--- src/rtl/register_file.sv ---
`default_nettype none
// ============================================================================
// Module   : register_file
// Purpose  : Architectural register file with DEPTH x N storage, one
//            synchronous write port, two combinational read ports with
//            optional same-cycle write bypass, optional hardwired zero entry
//            and a per-entry pending-write scoreboard (reserve at decode,
//            clear at writeback).
// Revision : 1.0 - initial release
// ============================================================================
module register_file #(
  parameter int N        = 24,
  parameter int DEPTH    = 16,
  parameter int A        = $clog2(DEPTH),
  parameter int ZERO_REG = 1,
  parameter int BYPASS   = 1
) (
  input  logic         clk,
  input  logic         rst,
  // read port 1
  input  logic [A-1:0] RA1,
  output logic [N-1:0] RD1,
  output logic         Busy1,
  // read port 2
  input  logic [A-1:0] RA2,
  output logic [N-1:0] RD2,
  output logic         Busy2,
  // write port
  input  logic [A-1:0] WA3,
  input  logic [N-1:0] WD3,
  input  logic         WE3,
  // scoreboard reservation
  input  logic         ResEn,
  input  logic [A-1:0] ResAddr
);

  // DEPTH expressed with one spare bit so that an A-bit address can be
  // compared against it without overflow (DEPTH may equal 2**A).
  localparam logic [A:0] c_DEPTH_EXT = (A+1)'(DEPTH);
  localparam int         c_PORTS     = 2;

  // --------------------------------------------------------------------------
  // Address qualification
  // --------------------------------------------------------------------------

  // True when the address names a physical entry.
  function automatic logic f_in_range(input logic [A-1:0] addr);
    return ({1'b0, addr} < c_DEPTH_EXT);
  endfunction

  // True when the address names an entry that can be written or reserved:
  // in range and not the hardwired zero entry.
  function automatic logic f_addr_live(input logic [A-1:0] addr);
    return f_in_range(addr) && !((ZERO_REG != 0) && (addr == '0));
  endfunction

  logic w_wr_ok;
  logic w_res_ok;

  // Effective write / reserve strobes after address suppression. The write
  // strobe ignores rst on purpose: the bypass path keeps forwarding WD3
  // during reset, while the storage itself is held clear by the async reset.
  assign w_wr_ok  = WE3   && f_addr_live(WA3);
  assign w_res_ok = ResEn && f_addr_live(ResAddr);

  // --------------------------------------------------------------------------
  // Storage: one data word and one pending bit per entry
  // --------------------------------------------------------------------------
  logic [N-1:0] w_entry_data [DEPTH];
  logic         w_entry_pend [DEPTH];

  generate
    for (genvar i = 0; i < DEPTH; i++) begin : g_entry
      if ((ZERO_REG != 0) && (i == 0)) begin : g_hardwired
        // Entry 0 has no storage; it always reads as zero and never busy.
        assign w_entry_data[i] = '0;
        assign w_entry_pend[i] = 1'b0;
      end else begin : g_stored
        localparam logic [A-1:0] c_IDX = A'(i);

        logic         w_wr_hit;
        logic         w_res_hit;
        logic [N-1:0] data_q;
        logic [N-1:0] data_d;
        logic         pend_q;
        logic         pend_d;

        assign w_wr_hit  = w_wr_ok  && (WA3     == c_IDX);
        assign w_res_hit = w_res_ok && (ResAddr == c_IDX);

        // Next state: a write stores data and retires the pending write; a
        // reserve on the same edge marks a new producer, so it wins.
        always_comb begin
          data_d = data_q;
          pend_d = pend_q;
          if (w_wr_hit) begin
            data_d = WD3;
            pend_d = 1'b0;
          end
          if (w_res_hit) begin
            pend_d = 1'b1;
          end
        end

        // Entry state register; reset clears data and pending immediately.
        always_ff @(posedge clk or posedge rst) begin
          if (rst) begin
            data_q <= '0;
            pend_q <= 1'b0;
          end else begin
            data_q <= data_d;
            pend_q <= pend_d;
          end
        end

        assign w_entry_data[i] = data_q;
        assign w_entry_pend[i] = pend_q;
      end
    end
  endgenerate

  // --------------------------------------------------------------------------
  // Read ports
  // --------------------------------------------------------------------------
  logic [A-1:0] w_ra   [c_PORTS];
  logic [N-1:0] w_rd   [c_PORTS];
  logic         w_busy [c_PORTS];

  assign w_ra[0] = RA1;
  assign w_ra[1] = RA2;

  generate
    for (genvar p = 0; p < c_PORTS; p++) begin : g_read
      // Read priority: unreadable address -> zero; matching live write with
      // bypass -> forwarded data (value is now known, so not busy);
      // otherwise the stored entry and its pending bit.
      always_comb begin
        w_rd[p]   = '0;
        w_busy[p] = 1'b0;
        if (!f_addr_live(w_ra[p])) begin
          w_rd[p]   = '0;
          w_busy[p] = 1'b0;
        end else if ((BYPASS != 0) && w_wr_ok && (WA3 == w_ra[p])) begin
          w_rd[p]   = WD3;
          w_busy[p] = 1'b0;
        end else begin
          w_rd[p]   = w_entry_data[w_ra[p]];
          w_busy[p] = w_entry_pend[w_ra[p]];
        end
      end
    end
  endgenerate

  assign RD1   = w_rd[0];
  assign RD2   = w_rd[1];
  assign Busy1 = w_busy[0];
  assign Busy2 = w_busy[1];

endmodule
`default_nettype wire

--- config.mk ---
export PLATFORM = asap7
export DESIGN_NAME = register_file
export DESIGN_NICKNAME = d
export VERILOG_FILES = /design/src/rtl/register_file.sv
export SDC_FILE = /design/constraint.sdc
export NUM_CORES = 1
export LEC_CHECK = 0
export BUFFER_PORTS_ARGS = -buffer_cell BUFx2_ASAP7_75t_R
export CAP_MARGIN = 20
export CORE_MARGIN = 1
export CORE_UTILIZATION = 40
export CORNER = TC
export DETAILED_ROUTE_END_ITERATION = 7
export GPL_ROUTABILITY_DRIVEN = 0
export PLACE_DENSITY = 0.59
export SYNTH_ARGS = -nofsm -noshare
export SYNTH_HDL_FRONTEND = slang
export SYNTH_SLANG_ARGS = --single-unit
--- constraint.sdc ---
# times in ps, capacitances in fF
create_clock -name clk -period 1490 [get_ports clk]
set_clock_uncertainty 15 [all_clocks]
set_input_delay 298 -clock clk [delete_from_list [all_inputs] [get_ports clk]]
set_output_delay 298 -clock clk [all_outputs]
set_load 2 [all_outputs]
# ---- Yosys cells after proc, flatten, opt, wreduce, memory -nomap -nowiden
# Index checks and enable logic that the tools add are counted.
# W data, S select, Z words.
dict set report classes {
  shift 0
  n_mul 0
  addsub 0
  n_eq_ne 32
  n_reduce_logical 55
  magnitude_cmp 2
  n_mux 50
  div 0
  n_bitwise 2
}
# operator n
set op_table {}
lappend op_table {{$bmux W24 S4} 2}
lappend op_table {{$mux W24} 8}
lappend op_table {{$eq A4 B4 Y1 const B} 16}
lappend op_table {{$mux W1} 38}
lappend op_table {{$logic_and A1 B1 Y1} 34}
lappend op_table {{$eq A4 B3 Y1 const B} 8}
lappend op_table {{$reduce_bool A2 Y1} 15}
lappend op_table {{$eq A4 B2 Y1 const B} 4}
lappend op_table {{$logic_not A4 Y1} 4}
lappend op_table {{$ge A5 B5 Y1 const B} 2}
lappend op_table {{$not A4 Y5} 2}
lappend op_table {{$bmux W1 S4} 2}
lappend op_table {{$eq A4 B1 Y1 const B} 2}
lappend op_table {{$eq A4 B4 Y1} 2}
lappend op_table {{$logic_not A1 Y1} 2}
dict set report totals {
  ramBits 0
  ff_bits 375
  latchBits 0
  n_memories 0
  input_bits 44
  wordCells 171
  romBits 0
  output_inout_bits 50
}

# ---- Logic depth before layout (Yosys ltp)
# Gate-level depths: netlist (run 1).
dict set report logic_depth {
  word_depth 6
  depth_mapped 8
}

# ---- Least setup slack after synthesis (run 1)
# No wires, ideal clock.
dict set report synth_path {
  path_type {input port to output port}
  from {input port WA3[3]}
  to {output port RD2[10]}
  setup_slack_ps 699.2
  path_stages 7
  path_buffers 3
  required_ps 1177.0
  t_arrival_ps 477.8
  cell_sequence {BUFx3 OR4x1 AND2x4 BUFx6f NAND2x2 BUFx3 OA22x2}
}
dict set report synth_via {
  elab_chain_len 6
  word_cells_on_any_way 7
  classes_between {1 x eq/ne; 2 x mux; 4 x reduce/logical}
}
# item line_no
set synth_lines {}
lappend synth_lines {{from (decl)} 29} ;# input logic [A-1:0] WA3,
lappend synth_lines {{$logic_not A4 Y1} 54} ;# return f_in_range(addr) && !((ZERO_REG != 0) && (addr == '0));
lappend synth_lines {{$logic_not A1 Y1} 54}
lappend synth_lines {{$logic_and A1 B1 Y1} 63} ;# assign w_wr_ok = WE3 && f_addr_live(WA3);
lappend synth_lines {{$logic_and A1 B1 Y1 (*)} 143} ;# end else if ((BYPASS != 0) && w_wr_ok && (WA3 == w_ra[p])) begin
lappend synth_lines {{$mux W24 (*)} 143}
lappend synth_lines {{$mux W24 (*)} 140} ;# if (!f_addr_live(w_ra[p])) begin
lappend synth_lines {{to (decl)} 26} ;# output logic [N-1:0] RD2,
# Mark *: on every way between the ends. The rest lies on a longest branch, timed or not.

# ---- Final worst setup path (run 1)
dict set report layout_path {
  from {input port RA1[0]}
  to {output port RD1[9]}
}
dict set report layout_via {
  elab_chain_len 6
  word_cells_on_any_way 9
  classes_between {1 x eq/ne; 5 x mux; 1 x bitwise; 2 x reduce/logical}
}
# item line_no
set layout_lines {}
lappend layout_lines {{from (decl)} 21} ;# input logic [A-1:0] RA1,
lappend layout_lines {{$not A4 Y5 (implied by the code)} 147} ;# w_rd[p] = w_entry_data[w_ra[p]];
lappend layout_lines {{$bmux W24 S4} 147}
lappend layout_lines {{$mux W24 (implied by the code) (2 in a row)} 147}
lappend layout_lines {{$mux W24} 143}
lappend layout_lines {{$mux W24 (*)} 140}
lappend layout_lines {{to (decl)} 22} ;# output logic [N-1:0] RD1,
# Mark *: on every way between the ends. The rest lies on a longest branch, timed or not. The select of a mux whose other input is x is not followed.

==> impl_metrics.yaml, run 1 <==
outcome:
  status: "finished, violations left"
  violations: "slew limit"
floorplan:
  coreArea_um2: 874
  die_width_um: 31.8
  start_util: 0.405
  fp.dieArea_um2: 1010
  ios: 94
  die_y_um: 31.8
  rows: 109
worst_hold_path:
  whs_endpoint: "g_entry[2].g_stored.data_q[23]"
  hold_start: "g_entry[2].g_stored.data_q[23]"
  holdPathStages: 2
  hold_class: "flop to flop"
clocking:
  clk_pin_slew_ps: 18
  clkSinkCount: 375
  insertion_delay_ps: 99
  root_buffer: "BUFx8"
  ctsHoldBuffers: 0
  cts_tree: "done"
  cts.path.max_buffers: 3
  numCtsBuffers: 23
  ctsResizeCount: 0
  htree_levels: 1
  cts_setup_buffers: 0
synth:
  ys_types: 29
  synth.top_cell.area_share: 0.401
  synth_most_common_cell: "NAND2x1"
  netlist_area_um2: 354
  ys_seq_elements: 375
  netlist.top_cell.by_area: "DFFASRHQNx1"
  ys_top_cells_by_area: "DFFASRHQNx1 40%, NAND2x1 11%, OA21x2 11%"
  yosysSeqAreaShare: 0.401
  synth.avg_cell_area_um2: 0.136
  yosysWarnings: 1
  synthTopCellsByCount: "433 x NAND2x1, 375 x DFFASRHQNx1, 365 x OA21x2, 291 x AO21x1, 205 x AND2x2"
  syn_inst: 2601
  synthFlopType: "DFFASRHQNx1"
  synthArstFlopShare: 1.00
timing:
  rsz0062_at_grt: "false"
  finalWorstSetupSlack_ps: 394
  drv_slew: 23
  fin_crit_sh: 0.735
  fin_crit_ps: 1096
  slew_headroom: -0.0169
  fmax_mhz: 913
  finalSetupTns_ps: 0
  holdWs_ps: 55.3
  hold_violations: 0
  setup_viol_count_final: 0
  worstMarginPinSlew_ps: 325
route:
  wl_um: 10600
  drtIter0Drc: 834
  routedWlPerCell_um: 3.36
  vias_per_cell: 8.69
  drc: 0
  drtAntennaViolNets: 0
  drt_pass1_iterations: 4
  num_vias: 27500
job:
  maxCapViolCount: 0
placed_design:
  post-dp-hpwl_um: 6400
  dp_slack_ps: 457
  io_buffers: 93
critical_path:
  worstRegToRegCells: 2
  cp_data_arrival_time_ps: 783
  worstSetupPathType: "input pin to output pin"
  required_ps: 1177
  r2r_start: "g_entry[13].g_stored.data_q[5]"
  critPathLaunchType: "input pin"
  critPathMaxFanout: 110
  worstReg2RegEnd: "g_entry[13].g_stored.data_q[5]"
  cp-end-kind: "output pin"
  r2r_setup_slack_ps: 1334
global_route:
  grt_pass1_wl_um: 15100
  grt-ovfl-total: 0
  grt_pass1_vias: 22700
  grt_max_degree: 121
  grt_usage: 0.123
final_layout:
  drive_gt1_frac: 0.318
  insertedDiodeCount: 0
  final_util: 0.431
  fillers: 4318
  syn2layout_area_growth_pct: 6.39
  num-nets-final: 2915
power_and_ir_drop:
  power.leakage_nw: 253
  powerDensity_nw_per_um2: 2630
  ir_drop_uv: 841
[sequential cells by signal, summed over array words and instances, names as in the netlist]
register,flops
g_entry.g_stored.pend_q,15
g_entry.g_stored.data_q,360
[cell families after synthesis]
logic type      after synthesis  share of synthesized area
xor+xnor                      8                    0.00362
simple gates                758                      0.188
other cells                   1                   0.000124
compound gates             1070                      0.329
buf+inv                     389                     0.0769
flops                       375                      0.401
[final cells by class]
| class | count | area [um^2] | area share |
|---|---|---|---|
| multi-input cells | 1836 | 185 | 0.490 |
| repair buffers | 127 | 10.1 | 0.0269 |
| flip-flops and latches | 375 | 142 | 0.377 |
| clock buffers | 32 | 8.47 | 0.0225 |
| inverters | 133 | 5.98 | 0.0159 |
| well taps | 273 | 7.96 | 0.0211 |
| tie cells | 375 | 16.4 | 0.0435 |
| clock inverters | 10 | 0.933 | 0.00248 |
[cells in the final DEF, fill, tap and decap left out]
master / synthesis / layout
AOI22x1: 48 / 48
BUFx10: 0 / 3
BUFx2: 174 / 90
DFFASRHQNx1: 375 / 375
BUFx6f: 15 / 3
INVx1: 128 / 127
INVx2: 4 / 2
XNOR2x2: 8 / 8
OA21x2: 365 / 365
NOR2x1: 97 / 97
BUFx16f: 0 / 20
BUFx4: 0 / 2
AND2x4: 4 / 4
AO33x2: 1 / 1
NAND2x1: 433 / 433
BUFx3: 62 / 32
OR4x1: 1 / 1
AOI21x1: 49 / 49
INVx4: 0 / 5
AO32x1: 63 / 63
OR3x1: 10 / 10
NAND2x2: 2 / 2
AO21x1: 291 / 291
BUFx8: 0 / 9
TIEHIx1: 1 / 375
AND4x2: 2 / 2
INVx3: 1 / 7
INVx8: 0 / 2
AND2x2: 205 / 205
AND3x1: 4 / 4
OA22x2: 48 / 48
OA211x2: 108 / 108
AO221x1: 97 / 97
[per-stage QoR]
| stage | total power, mW | cells | area (um^2) |
|---|---|---|---|
| 3_3_place_gp | 0.752 | 3119 | 367 |
| 4_1_cts | 0.988 | 3161 | 377 |
| 6_report | 0.989 | 3161 | 377 |
| 2_1_floorplan | 0.715 | 2975 | 370 |
| 3_5_place_dp | 0.755 | 3119 | 367 |
| 5_1_grt | 1.02 | 3161 | 377 |
[worst max-delay path, cell delays in order]
cell and delay [ps]:
BUFx4 38, BUFx6f 49, BUFx3 105, AND2x2 43
AO21x1 22, AO221x1 34, AOI21x1 20, OA22x2 30
BUFx2 23
[metal layers]
| metal | vias to the layer above | wire length (um) | track usage |
|---|---|---|---|
| M7 | - | 0 | 0 |
| M6 | 0 | 1 | 0 |
| M5 | 2 | 143 | 0.0122 |
| M4 | 147 | 1590 | 0.0387 |
| M3 | 2366 | 4930 | 0.239 |
| M2 | 15700 | 3960 | 0.311 |
| M1 | 9210 | - | - |
[worst max-delay path by stage]
| stage | start | to |
|---|---|---|
| after global routing | RA1[0] | RD1[10] |
| final | RA1[0] | RD1[9] |
| after detailed placement | RA1[1] | RD1[4] |
| after floorplan | rst | g_entry[10].g_stored.data_q[0] |
| after CTS | RA1[1] | RD1[4] |
| after global placement | RA1[1] | RD1[4] |
[report_power, final]
group / switching (mW) / internal [mW]
sequential: 0.0580 / 0.363
clock: 0.114 / 0.122
combinational: 0.152 / 0.180
total: 0.324 / 0.665
Note: power is estimated with default switching activity, not from simulation.
==> run 2: changes to the inputs <==
Clock period 1490 ps to 1120 ps, I/O delays scaled along.
==> run 2 against run 1 <==
The flow now finishes without violations. Combinational power rose by 33%. Cell count barely moved. Sequential power rose by 33%.
==> impl_metrics.yaml, run 2 (synthesis gave the netlist of run 1 again) <==
route:
  drc: 0
  route.m4.wl_um: 1490
  drtIter0Drc: 596
  route.m3.wl_um: 5020
  num_vias: 27300
  vias_per_cell: 8.62
  wl_um: 10600
  drt_pass1_iterations: 4
  drtAntennaViolNets: 0
  routedWlPerCell_um: 3.34
  wl_m2_um: 3840
timing:
  holdWs_ps: 55.4
  setup_viol_count_final: 0
  fin_crit_sh: 0.840
  drv_slew: 0
  slew_headroom: 0.133
  rsz0062_at_grt: "false"
  worstMarginPinSlew_ps: 277
  fin_crit_ps: 941
  finalSetupTns_ps: 0
  fmax_mhz: 1060
  hold_violations: 0
critical_path:
  slowest_stage: "OA211x2"
  cp_num_buf_inv: 4
  path_cells: "BUFx4 -> BUFx10 -> BUFx24 -> OA211x2 -> OR3x1 -> OA211x2 -> OA21x2 -> BUFx2"
  max_stage_delay_ps: 96
  worstSetupPathType: "input pin to output pin"
  cp_common_cell: "OA211x2"
  critPathTopFamily: "buffers and inverters"
  cp_data_arrival_time_ps: 702
  cp-end-kind: "output pin"
  critPathLaunchType: "input pin"
  required_ps: 881
  critPathMaxFanout: 90
clocking:
  ctsHoldBuffers: 0
  ctsResizeCount: 0
  htree_levels: 1
  insertion_delay_ps: 96
  clkSinkCount: 375
  clk_pin_slew_ps: 17
  cts_setup_buffers: 0
  cts_tree: "done"
  cts.path.max_buffers: 3
  numCtsBuffers: 23
  root_buffer: "BUFx8"
global_route:
  grt_pass1_vias: 23100
  grt-ovfl-total: 0
  grt_usage: 0.122
  grt_pass1_wl_um: 15100
  grt_max_degree: 172
power_and_ir_drop:
  clkPwrFrac: 0.247
  seq_power_share: 0.420
  p_switching_mw: 0.427
  power.total_mw: 1.33
  power.leakage_nw: 256
  power_frac_comb: 0.334
  ir_drop_uv: 1120
  switching_share: 0.321
  internal-power_mw: 0.902
  powerDensity_nw_per_um2: 3510
final_layout:
  reg_top3: "g_entry.g_stored.data_q (360), g_entry.g_stored.pend_q (15)"
  largest-register: "g_entry.g_stored.data_q"
  drive_gt1_frac: 0.319
  syn2layout_area_growth_pct: 6.89
  largest_reg_flops: 360
  num-nets-final: 2918
  final_common_cell: "NAND2x1"
  layout_common_cells: "433 x NAND2x1, 375 x DFFASRHQNx1, 375 x TIEHIx1"
  insertedDiodeCount: 0
job:
  maxCapViolCount: 0
outcome:
  status: "completed"
floorplan:
  start_util: 0.405
  coreArea_um2: 874
  die_y_um: 31.8
  fp.dieArea_um2: 1010
  ios: 94
  die_width_um: 31.8
  rows: 109
worst_hold_path:
  hold_class: "flop to flop"
placed_design:
  post-dp-hpwl_um: 6410
  io_buffers: 93
==> run 2: changes by cell type in the layout (fill, tap and decap cells not counted), sizes merged <==
cell / previous run / this run
INV: 143 / 138
BUF: 159 / 167
==> run 2: final timing paths <==
| check | from | to | slack (ps) | cells past startpoint |
|---|---|---|---|---|
| max in group asynchronous | rst | g_entry[7].g_stored.data_q[18] | 757 | 3 |
| min reg2reg | g_entry[2].g_stored.data_q[20] | g_entry[2].g_stored.data_q[20] | 55 | 2 |
| max reg2reg | g_entry[1].g_stored.data_q[12] | g_entry[1].g_stored.data_q[12] | 959 | 2 |
| min | g_entry[2].g_stored.data_q[20] | g_entry[2].g_stored.data_q[20] | 55 | 2 |
| max | RA1[0] | Busy1 | 179 | 8 |
| min in group asynchronous | rst | g_entry[14].g_stored.data_q[7] | 130 | 2 |
==> run 2: area by class of cell <==
cell class | instances | area, um^2
fill | 4300 | 496
multi-input combinational | 1836 | 185
sequential | 375 | 142
tie | 375 | 16.4
timing repair buffer | 130 | 11.3
clock buffer | 37 | 9.49
tap | 273 | 7.96
inverter | 133 | 6.05
clock inverter | 5 | 0.496
==> run 2: worst min-delay path, stage by stage, from the launching register on <==
cell         delay [ps]
DFFASRHQNx1          58
NAND2x1              11
OA21x2               16
==> run 2: layer usage <==
layer / part of all wire / vias up / global-route usage
M3: 0.47 / 2194 / 0.245
M6: 0.0016 / 0 / 0.00197
M7: 0 / - / 0
M1: - / 9216 / -
M5: 0.019 / 2 / 0.0150
M2: 0.36 / 15700 / 0.292
M4: 0.14 / 176 / 0.0427
==> run 2: metrics by stage <==
step / utilization / instances / setup slack, ps / instance area, um^2
finish: 0.433 / 3164 / 179 / 378
global route: 0.433 / 3164 / 209 / 378
CTS: 0.432 / 3161 / 276 / 377
detailed placement: 0.420 / 3119 / 277 / 367
global placement: 0.420 / 3119 / 283 / 367
floorplan: - / 2975 / 367 / 370
==> run 2: power groups by stage <==
stage | Combinational [mW] | Clock, mW | Sequential [mW]
after floorplan | 0.385 | 0 | 0.561
after global placement | 0.433 | 0 | 0.565
after detailed placement | 0.436 | 0 | 0.566
after CTS | 0.438 | 0.330 | 0.558
after global routing | 0.461 | 0.342 | 0.564
final | 0.444 | 0.328 | 0.558
